[src/rtl/motors_seq.sv]
// Sequencer for one motion command: moves the servo, then the XY steppers, then pulses motors_done.
// A leg is skipped when it would not move anything.
module motors_seq #(
  parameter int SERVO_POS_W = 8,
  parameter int PULSE_NUM_W = 16
) (
  input  logic                   clk,
  input  logic                   reset,
  input  logic                   trigger,
  input  logic [SERVO_POS_W-1:0] servo_pos,
  input  logic [PULSE_NUM_W-1:0] pulse_num_x,
  input  logic [PULSE_NUM_W-1:0] pulse_num_y,
  input  logic                   servo_rdy,
  input  logic                   servo_done,
  input  logic                   steppers_rdy,
  input  logic                   steppers_done,
  output logic                   servo_trigger,
  output logic                   steppers_trigger,
  output logic [SERVO_POS_W-1:0] servo_pos_out,
  output logic [PULSE_NUM_W-1:0] pulse_num_x_out,
  output logic [PULSE_NUM_W-1:0] pulse_num_y_out,
  output logic                   motors_rdy,
  output logic                   motors_done
);

  typedef enum logic [2:0] {
    IDLE,
    SERVO_ARM,
    SERVO_WAIT,
    STEP_ARM,
    STEP_WAIT,
    FINISH
  } state_t;

  state_t                 state;
  state_t                 state_nxt;
  logic [SERVO_POS_W-1:0] last_pos;
  logic                   last_pos_valid;
  logic                   accept;
  logic                   step_fire;
  logic                   cmd_moves;
  logic                   latched_moves;

  assign cmd_moves     = (pulse_num_x != '0) || (pulse_num_y != '0);
  assign latched_moves = (pulse_num_x_out != '0) || (pulse_num_y_out != '0);

  always_ff @(posedge clk or negedge reset) begin
    if (!reset) begin
      state <= IDLE;
    end else begin
      state <= state_nxt;
    end
  end

  always_comb begin
    state_nxt     = state;
    accept        = 1'b0;
    step_fire     = 1'b0;
    servo_trigger = 1'b0;
    motors_rdy    = 1'b0;
    motors_done   = 1'b0;
    case (state)
      IDLE: begin
        motors_rdy = 1'b1;
        if (trigger) begin
          accept = 1'b1;
          if (!last_pos_valid || (servo_pos != last_pos)) begin
            state_nxt = SERVO_ARM;
          end else if (cmd_moves) begin
            state_nxt = STEP_ARM;
          end else begin
            state_nxt = FINISH;
          end
        end
      end
      SERVO_ARM: begin
        if (servo_rdy) begin
          servo_trigger = 1'b1;
          state_nxt     = SERVO_WAIT;
        end
      end
      SERVO_WAIT: begin
        if (servo_done) begin
          state_nxt = latched_moves ? STEP_ARM : FINISH;
        end
      end
      STEP_ARM: begin
        if (steppers_rdy) begin
          step_fire = 1'b1;
          state_nxt = STEP_WAIT;
        end
      end
      STEP_WAIT: begin
        // A done coinciding with our own trigger pulse belongs to an earlier move.
        if (steppers_done && !steppers_trigger) begin
          state_nxt = FINISH;
        end
      end
      FINISH: begin
        motors_done = 1'b1;
        state_nxt   = IDLE;
      end
      default: begin
        state_nxt = IDLE;
      end
    endcase
  end

  // The steppers trigger is registered, so it lands on the first STEP_WAIT cycle.
  always_ff @(posedge clk or negedge reset) begin
    if (!reset) begin
      steppers_trigger <= 1'b0;
      servo_pos_out    <= '0;
      pulse_num_x_out  <= '0;
      pulse_num_y_out  <= '0;
      last_pos         <= '0;
      last_pos_valid   <= 1'b0;
    end else begin
      steppers_trigger <= step_fire;
      if (accept) begin
        servo_pos_out   <= servo_pos;
        pulse_num_x_out <= pulse_num_x;
        pulse_num_y_out <= pulse_num_y;
      end
      if (servo_trigger) begin
        last_pos       <= servo_pos_out;
        last_pos_valid <= 1'b1;
      end
    end
  end

endmodule
[config.mk]
export PLATFORM = asap7
export DESIGN_NAME = motors_seq
export DESIGN_NICKNAME = d
export VERILOG_FILES = /design/src/rtl/motors_seq.sv
export SDC_FILE = /design/constraint.sdc
export NUM_CORES = 1
export LEC_CHECK = 0
export ABC_AREA = 1
export BUFFER_PORTS_ARGS = -buffer_cell BUFx4_ASAP7_75t_R
export CORE_MARGIN = 2
export CORE_UTILIZATION = 50
export CORNER = TC
export CTS_CLUSTER_DIAMETER = 20
export CTS_CLUSTER_SIZE = 8
export DETAILED_ROUTE_END_ITERATION = 8
export GPL_ROUTABILITY_DRIVEN = 0
export PLACE_DENSITY = 0.88
export SLEW_MARGIN = 40
export SYNTH_ARGS = -nofsm -noshare
export SYNTH_HDL_FRONTEND = slang
export SYNTH_SLANG_ARGS = --single-unit
[constraint.sdc]
# times in ps, capacitances in fF
create_clock -name clk -period 312 [get_ports clk]
set_clock_uncertainty 5 [all_clocks]
set_input_delay 31.2 -clock clk [delete_from_list [all_inputs] [get_ports clk]]
set_output_delay 31.2 -clock clk [all_outputs]
set_load 5 [all_outputs]
==> impl_results.md, run 1 <==
* Final setup viols at 0
* Post-DP HPWL at 808 um
* Vias at 3,489
* Commonest non-fill, non-tap cell in the layout: BUFx4
* DRC Markers at 0
* Pwr dens at slightly above 20,000 mW/mm^2
* Slew Limit Headroom at 52.7%
* Fillers at 456
* DRT antenna net count at 0
* Vias in the first global route at ~3,300
* Final hold slack at around 1.1 ps
* Post-route setup slack at just over 9 ps
* Die area at 182 um^2
* Maximum number of pins on one net before global-route repair at 51
* Clock Path Buffers at 2
* Cell Rows at 34
* Starting Density at 52.1%
* Nets at 559
* Crit. End Element: primary output
* Most frequent cells in the layout: BUFx4, INVx1, DFFASRHQNx1, TIEHIx1, BUFx2
* Clock sinks at 53
* GRT Util Overall at 6.95%
* Worst IR Drop VDD at 7500 uV
* Layout cell share with drive strength beyond 1 at 40.5%
* R2r setup slk at ~46 ps
* Global route overflow at 0
* Final Routed Wirelength at 1070 um
* Max-cap violations at 0
* Part of the cycle the worst path needs at 97.0%
* Die X-Extent at 13.5 um
* TritonRoute pass-1 iters at 3
* Reg2reg path depth at 7
* Clk slew on worst S/H paths at 50 ps
* Leak at 44.1 nW
* Cells after Synth at 328
* Synthesis-stage register bit count at 53
* First-pass GRT wire length at 1650 um
* I/O pin total at 91
* Ranking of synthesized cells by area: DFFASRHQNx1, AO21x2, AND3x1
* Reg-to-Reg Start: state[0]$_DFFE_PN0P_
* Share of the synthesized area in the top cell type at 44.4%
* Largest delay share family, worst path: flip-flops
* Final hold vios at 0
* Worst EP arrival at 267 ps
* Syn Area/Cell at approximately 0.14 um^2
* Cells along the critical path: INVx2 > AND3x4 > AND2x4 > BUFx4f
* Sequential cell area fraction in the yosys report at between 40% and 50%
* Yosys Warn Count at 1
* CTS Buf Count at 5
* Root buffer cell: BUFx2
* WL per Instance at 1.84 um
* Chip height at 13.5 um
* Crit-path max cell delay at 86 ps
* Iteration-0 DRC Markers at 78
* CP required at 276 ps
* Distinct cell type count after synthesis at 29
* Area growth syn-to-layout at 35.3%
* Slew @ Worst Pin at 151 ps
* Worst reg2reg path endpoint: state[2]$_DFFE_PN0P_
* Slew Limit Fails at 0
* Port Buffers at 90
* Slowest CP cell: DFFASRHQNx1
* Biggest area consumer among synthesized cells: DFFASRHQNx1
* Core area at 86.8 um^2
* Syn Std Cell Area at 45.2 um^2
* CP Class: reg -> out
* Worst hold-check path type: in -> async
* Clock period minus worst slack at 303 ps
* Status: finished clean
* Fmax at 3300 MHz
* Worst slack, placed at between 40 and 50 ps
* Clk Latency, worst-skew pair at 60 ps
* Buf+Inv Stages, Crit Path at 2
* H-tree depth at 2
* Final antenna diode count at 0
* Critical Path Source Type: flop
* CTS tree: built
* Worst-path fanout max at 12
* Vias per cell at 6.01
layout make-up:
cell class / count / area [um^2] / area share, %
Tap cell: 68 / 1.98 / 3.24
Clock buffer: 7 / 0.744 / 1.22
Sequential cell: 53 / 20.1 / 32.8
Timing Repair Buffer: 139 / 13.1 / 21.5
Tie cell: 53 / 2.32 / 3.79
Inverter: 58 / 2.60 / 4.24
Clock inverter: 1 / 0.102 / 0.167
Multi-Input combinational cell: 202 / 20.2 / 33.0
registers in the layout, summed over array words and instances (netlist names):
register,cells
pulse_num_x_out,16
state,3
steppers_trigger,1
last_pos_valid,1
pulse_num_y_out,16
servo_pos_out,8
last_pos,8
per-stage QoR:
step | cells | util (%) | setup TNS, ps | total power, mW | area (um^2)
floorplan | 380 | - | 0 | 0.969 | 47.5
global placement | 529 | 65.6 | 0 | 1.12 | 56.9
detailed placement | 529 | 65.6 | 0 | 1.13 | 56.9
CTS | 561 | 68.8 | 0 | 1.25 | 59.7
global route | 581 | 70.5 | -0.666 | 1.30 | 61.2
finish | 581 | 70.5 | 0 | 1.25 | 61.2
Yosys cell counts, drive strengths merged:
cell type / n
AND2: 6
AND3: 45
AND4: 4
AO21: 50
AOI21: 4
AOI211: 1
AOI22: 1
BUF: 14
DFFASRHQN: 53
INV: 58
NAND2: 32
NAND3: 2
NOR2: 45
NOR3: 4
OA21: 1
OAI22: 4
OR3: 1
TIEHI: 1
XNOR2: 2
where the power goes:
group / internal, mW / total (mW) / switching [mW]
sequential: 0.316 / 0.381 / 0.0645
combinational: 0.350 / 0.765 / 0.415
clock: 0.0428 / 0.108 / 0.0648
total: 0.709 / 1.25 / 0.545
logic make-up after synthesis:
kind of cell / share of synthesized area (%)
buffers and inverters: 10.7
AND/OR/NAND/NOR: 29.8
XOR/XNOR: 0.709
AO/OA/AOI/OAI: 14.3
flip-flops: 44.4
other: 0.0967
repair_timing:
action	in CTS	in global routing
endpoints found under the hold margin	70	19
endpoints found under the setup margin	2	2
pin swaps	1	1
gates resized for setup	1	1
setup buffers	3	1
hold buffers	21	19
worst register-to-register path, stage by stage (launching register included):
cell and delay (ps):
DFFASRHQNx1 86, NAND2x2 28, BUFx3 26, NOR3x1 27, NOR3x2 26, NAND2x2 16, AND2x2 24, AOI21x1 12
how the worst max path moves through the flow:
stage | slack (ps) | end | from | cells past startpoint
4_1_cts | 2 | servo_trigger | state[0]$_DFFE_PN0P_ | 4
5_1_grt | -0.7 | servo_trigger | state[0]$_DFFE_PN0P_ | 4
6_report | 9 | servo_trigger | state[0]$_DFFE_PN0P_ | 4
3_5_place_dp | 43 | state[1]$_DFFE_PN0P_ | state[1]$_DFFE_PN0P_ | 8
3_3_place_gp | 48 | state[1]$_DFFE_PN0P_ | state[1]$_DFFE_PN0P_ | 8
2_1_floorplan | 71 | state[2]$_DFFE_PN0P_ | state[1]$_DFFE_PN0P_ | 6
routing by layer:
metal / global-route usage [%] / routed length, um / vias up / share of wire, %
M5: 1.74 / 45 / 0 / 4.2
M1: - / - / 1350 / -
M2: 14.2 / 359 / 1868 / 34
M3: 14.5 / 528 / 224 / 49
M7: 0 / 0 / - / 0
M6: 0 / 0 / 0 / 0
M4: 3.45 / 134 / 47 / 13
Note: power is estimated with default switching activity, not from simulation.
==> run 2, diff against run 1 <==
- SETUP_SLACK_MARGIN: not set -> 15.0
==> run 2 against run 1 <==
Compared with the run above:
- total power is 1.7% higher
- combinational power is 2.9% higher
- non-clock buffer count is 9 higher
- clock power is essentially flat
- wire length is 1.3% higher
- utilization increased by 0.84 points
- sequential cell count stayed put
- sequential power hardly changed
- sequential share of layout area down 0.39 points
- final cell count up 1.5%
- largest cell class unchanged
- highest routed layer unchanged
==> impl_results.md, run 2 (synthesis results as in run 1) <==
* Status: finished clean
* DRT antenna net count at 0 (unchanged)
* Fin Setup TNS at 0 ps (unchanged)
* Maximum number of pins on one net before global-route repair at 51 (unchanged)
* Final Non-Filler Cells at 590 (+1.5%)
* Slew @ Worst Pin at 137 ps (-14.6 ps)
* RSZ-0062 raised after global routing: true
* Area growth syn-to-layout at 37.0%
* Clk slew on worst S/H paths at 48 ps (-2 ps)
* Part of the cycle the worst path needs at 93.5% (-3.5 points)
* Core area at 86.8 um^2 (unchanged)
* Switching share of power at 43.2% (-0.26 points)
* Fmax at 3430 MHz (+3.7%)
* Combinational fraction of design power at 61.7% (+0.7 points)
* Startpoint of the worst hold path: servo_pos[0]
* Footprint of the multi-input gates at 20.2 um^2 (unchanged)
* Placed insts at 529 (unchanged)
* Final antenna diode count at 0 (unchanged)
* Final setup viols at 0 (unchanged)
* Critical Path Source Type: flop
* Starting Density at 52.1% (unchanged)
* Vias at 3,572 (+2.4%)
* GRT Util Overall at 6.99% (+0.042 points)
* Layout cell share with drive strength beyond 1 at 41.6% (+1.0 points)
* Clock period minus worst slack at 292 ps (-10.9 ps)
* Worst IR Drop VDD at 7850 uV (+4.7%)
* Clk Latency, worst-skew pair at 61 ps (about the same)
* First-pass GRT wire length at 1660 um (+0.48%)
* Most frequent cells in the layout: BUFx4, INVx1, DFFASRHQNx1, TIEHIx1, BUFx2
* Max-cap violations at 0 (unchanged)
* Final hold vios at 0 (unchanged)
* Clock sinks at 53 (unchanged)
* H-tree depth at 2 (unchanged)
* Leak at 45.2 nW (+2.4%)
* CP required at 276 ps (about the same)
* Pint at 725 uW (+2.2%)
* Slew Limit Fails at 0 (unchanged)
* Pwr dens at 20,600 mW/mm^2 (+0.55%)
* Slew Limit Headroom at 57.3% (+4.6 points)
* Final Routed Wirelength at 1080 um (+1.3%)
* Clock Path Buffers at 2 (unchanged)
* Biggest regs: pulse_num_x_out: 16 flops, pulse_num_y_out: 16 flops
* Vias in the first global route at 3,361 (+0.45%)
* Iteration-0 DRC Markers at 71 (-9.0%)
* Register area at 20.1 um^2 (unchanged)
* Clock network fraction of design power at 8.5% (about the same)
* Global route overflow at 0 (unchanged)
* Worst-path fanout max at 27 (+15)
* Cell Rows at 34 (unchanged)
* Vias per cell at 6.05 (+0.82%)
* Commonest non-fill, non-tap cell in the layout: BUFx4
* I/O pin total at 91 (unchanged)
* DRC Markers at 0 (unchanged)
* TritonRoute pass-1 iters at 3 (unchanged)
* CP Class: reg -> out
* Worst hold-check path type: in -> reg
* WL per Instance at 1.83 um (-0.23%)
* Crit. End Element: primary output
* Die area at 182 um^2 (unchanged)
* Port Buffers at 90 (unchanged)
* Worst EP arrival at 256 ps (-11 ps)
* Post-DP HPWL at 808 um (unchanged)
* Flop pwr share at 29.8% (-0.6 points)
* CTS tree: built
* Reg-to-Reg Start: state[0]$_DFFE_PN0P_
* Fillers at 454 (-0.44%)
* Die X-Extent at 13.5 um (unchanged)
* Setup crit start: state[1]$_DFFE_PN0P_
* CTS Buf Count at 5 (unchanged)
* Chip height at 13.5 um (unchanged)
* P_sw at 551 uW (+1.1%)
* Root buffer cell: BUFx2
* Nets at 568 (+1.6%)
[run 2: cell count changes in the layout (fill, tap and decap cells not counted)]
cell / change
BUFx12f: -1
BUFx3: +9
BUFx4: -2
BUFx4f: +1
BUFx6f: +2
[run 2: cell type report]
class                           count  share of cell area [%]
Timing Repair Buffer              148                    22.4
Tie cell                           53                    3.74
Clock buffer                        7                    1.20
Tap cell                           68                    3.20
Multi-Input combinational cell    202                    32.7
Clock inverter                      1                   0.165
Sequential cell                    53                    32.4
Inverter                           58                    4.19
[run 2: through the flow]
| step | cell area, um^2 | worst slack [ps] | utilization [%] | power [mW] | hold WS (ps) |
|---|---|---|---|---|---|
| after floorplan | 47.5 | 70.9 | - | 0.969 | 5.04 |
| after global placement | 56.9 | 47.6 | 65.6 | 1.12 | 53.4 |
| after detailed placement | 56.9 | 43.3 | 65.6 | 1.13 | 53.3 |
| after CTS | 59.9 | 9.08 | 69.0 | 1.25 | 0.203 |
| after global routing | 61.9 | 12.4 | 71.4 | 1.32 | 0.853 |
| final | 61.9 | 20.2 | 71.4 | 1.28 | 2.66 |
[run 2: power groups by stage]
stage	Sequential, mW	Clock (mW)	Combinational (mW)
2_1_floorplan	0.384	0	0.585
3_3_place_gp	0.389	0	0.731
3_5_place_dp	0.392	0	0.737
4_1_cts	0.381	0.109	0.764
5_1_grt	0.386	0.114	0.822
6_report	0.380	0.108	0.787
[run 2: metal layers]
metal | global-route usage, % | routed length [um]
M7 | 0 | 0
M6 | 0 | 0
M5 | 1.74 | 48
M4 | 3.45 | 137
M3 | 14.6 | 531
M2 | 14.2 | 363
[run 2: repair_timing]
item | CTS | global route
setup endpoints to repair | 2 | 1
hold endpoints to repair | 70 | 19
pin swaps | 2 | 1
hold buffers | 21 | 19
gates resized for setup | 0 | 4
setup buffers | 6 | 7
gates cloned | 0 | 0
[run 2: final timing paths]
path	endpoint	slack, ps	cells after the start
min reg2reg	last_pos_valid$_DFFE_PN0P_	52	1
min	servo_pos_out[0]$_DFFE_PN0P_	3	3
max	motors_rdy	20	4
max reg2reg	state[1]$_DFFE_PN0P_	25	9
min in group asynchronous	last_pos[4]$_DFFE_PN0P_	3	3
max in group asynchronous	last_pos[5]$_DFFE_PN0P_	226	4
[run 2: worst max-delay path, stage by stage (launching register included)]
cell         delay, ps
DFFASRHQNx1         85
NAND2x2             27
NOR2x2              19
BUFx6f              30
BUFx6f              29
==> run 3, diff against run 2 <==
- BUFFER_PORTS_ARGS: -buffer_cell BUFx4_ASAP7_75t_R -> not set
- CTS_CLUSTER_SIZE: 8 -> not set
- DONT_BUFFER_PORTS: not set -> 1
- PLACE_DENSITY: 0.88 -> 0.79
==> run 3 against run 2 <==
Compared with the run above:
- the flow now finishes with violations (hold timing)
- die area stayed put
- sequential cell count stayed put
- critical endpoint is now servo_trigger
- wire length is 3.1% higher
- via count is 0.25% higher
==> impl_results.md, run 3 (synthesis results as in run 1) <==
* Maximum number of pins on one net before global-route repair at 54 (+5.9%)
* Clock network fraction of design power at 9.0% (+0.5 points)
* Vias in the first global route at 3,293 (-2.0%)
* Leak at 39.9 nW (-12%)
* Slew Limit Headroom at 52.3% (-4.9 points)
* Fillers at 457 (+0.66%)
* Root buffer cell: BUFx2
* RSZ-0062 raised after global routing: false
* Post-CTS sizing at 0 (unchanged)
* Post-route setup slack at 26.9 ps (+6.72 ps)
* Critical Path Source Type: flop
* P_sw at 543 uW (-1.5%)
* Final hold slack at -0.382 ps (-3.04 ps)
* Biggest regs: pulse_num_x_out: 16 flops, pulse_num_y_out: 16 flops
* Register area at 20.1 um^2 (unchanged)
* Post-DP Area at 47.6 um^2 (-16%)
* Iteration-0 DRC Markers at 62 (-13%)
* Failing checks: hold timing
* Vias at 3,581 (+0.25%)
* Core area at 86.8 um^2 (unchanged)
* Worst hold-check path type: in -> async
* Clk Latency, worst-skew pair at 61 ps (about the same)
* Clock period minus worst slack at 285 ps (-6.72 ps)
* I/O pin total at 91 (unchanged)
* Worst EP arrival at 249 ps (-7 ps)
* Die area at 182 um^2 (unchanged)
* WL per Instance at 1.94 um (+6.1%)
* CP required at 276 ps (about the same)
* Global route overflow at 0 (unchanged)
* Flop pwr share at 31.7% (+1.9 points)
* Placed insts at 438 (-17%)
* Layout cell share with drive strength beyond 1 at 39.6% (-2.0 points)
* Nets at 551 (-3.0%)
* Slew @ Worst Pin at 153 ps (+15.7 ps)
* Post-DP HPWL at 766 um (-5.1%)
* Fmax at 3510 MHz (+2.4%)
* Worst IR Drop VDD at 5620 uV (-28%)
* Area growth syn-to-layout at 27.9%
* Combinational fraction of design power at 59.3% (-2.4 points)
* H-tree depth at 2 (unchanged)
* Final setup viols at 0 (unchanged)
* Vias per cell at 6.25 (+3.2%)
* GRT Util Overall at 7.06% (+0.064 points)
* Final Non-Filler Cells at 573 (-2.9%)
* Switching share of power at 45.3% (+2.1 points)
* Commonest non-fill, non-tap cell in the layout: BUFx2
* First-pass GRT wire length at 1650 um (-0.36%)
* Pint at 656 uW (-9.5%)
* Starting Density at 52.1% (unchanged)
* Port Buffers at 0 (-100%)
* Worst slack, placed at 30.6 ps (-12.7 ps)
* DRT antenna net count at 0 (unchanged)
* Status: finished, violations left
* Design area at 57.8 um^2 (-6.6%)
* Fin Setup TNS at 0 ps (unchanged)
* Power Total at 1.20 mW (-6.0%)
* Final antenna diode count at 0 (unchanged)
* Final hold vios at 1 (+1)
* DRC Markers at 0 (unchanged)
* TritonRoute pass-1 iters at 4 (+1)
* Cell Rows at 34 (unchanged)
* Most frequent cells in the layout: BUFx2, INVx1, DFFASRHQNx1, TIEHIx1
* Worst-path fanout max at 12 (-56%)
* Crit. End Element: primary output
* CTS tree: built
* Clock sinks at 53 (unchanged)
* Footprint of the multi-input gates at 20.2 um^2 (unchanged)
* CP Class: reg -> out
* Max-cap violations at 0 (unchanged)
* Final Routed Wirelength at 1110 um (+3.1%)
* Clock Path Buffers at 2 (unchanged)
* Pwr dens at 20,700 mW/mm^2 (+0.67%)
* Clk slew on worst S/H paths at 50 ps (+2 ps)
* Chip height at 13.5 um (unchanged)
* Part of the cycle the worst path needs at 91.4% (-2.2 points)
* CTS Buf Count at 5 (unchanged)
* Die X-Extent at 13.5 um (unchanged)
* Slew Limit Fails at 0 (unchanged)
==> run 3: cell count changes in the layout (fill, tap and decap cells not counted), sizes merged <==
cell	delta
BUF	-17
==> run 3: repair_timing <==
| item | in CTS | in global routing |
|---|---|---|
| setup buffers | 3 | 2 |
| hold buffers | 101 | 21 |
| pin swaps | 0 | 1 |
| hold endpoints to repair | 103 | 64 |
| endpoints found under the setup margin | 1 | 23 |
==> run 3: power groups by stage <==
stage | clock (mW) | combinational, mW | sequential, mW
5_1_grt | 0.115 | 0.744 | 0.385
3_5_place_dp | 0 | 0.586 | 0.392
6_report | 0.108 | 0.711 | 0.380
2_1_floorplan | 0 | 0.585 | 0.384
4_1_cts | 0.109 | 0.695 | 0.381
3_3_place_gp | 0 | 0.580 | 0.389
==> run 3: worst max-delay path, stage by stage (launching register included) <==
cell and delay, ps:
DFFASRHQNx1 78, BUFx3 33, AND3x4 37, AND2x4 36
==> run 3: layer usage <==
metal  up-vias  wire length, um  track usage [%]
M5           0               63             2.08
M2        1869              315             12.8
M4          52              207             5.24
M3         326              528             14.5
M6           0                0                0
M1        1334                -                -
M7           -                0                0
==> run 3: cell type report <==
type                            count  share of cell area (%)
Clock buffer                        7                    1.29
Inverter                           58                    4.49
Clock inverter                      1                   0.177
Sequential cell                    53                    34.8
Tie cell                           53                    4.01
Timing Repair Buffer              131                    16.9
Tap cell                           68                    3.43
Multi-Input combinational cell    202                    35.0
==> run 3: final timing paths <==
path | startpoint | endpoint | slack (ps) | cells past startpoint
max | state[2]$_DFFE_PN0P_ | servo_trigger | 27 | 3
min | reset | servo_pos_out[4]$_DFFE_PN0P_ | -0.4 | 3
max reg2reg | state[0]$_DFFE_PN0P_ | pulse_num_x_out[6]$_DFFE_PN0P_ | 40 | 8
min reg2reg | last_pos_valid$_DFFE_PN0P_ | last_pos_valid$_DFFE_PN0P_ | 52 | 1
max in group asynchronous | reset | last_pos[5]$_DFFE_PN0P_ | 216 | 4
min in group clk | servo_pos[6] | servo_pos_out[6]$_DFFE_PN0P_ | 2 | 4
==> run 3: through the flow <==
step	hold WS, ps	util (%)
after global routing	0.172	66.6
final	-0.382	66.6
after global placement	6.80	54.9
after CTS	-24.7	64.7
after detailed placement	6.65	54.9
after floorplan	5.04	-
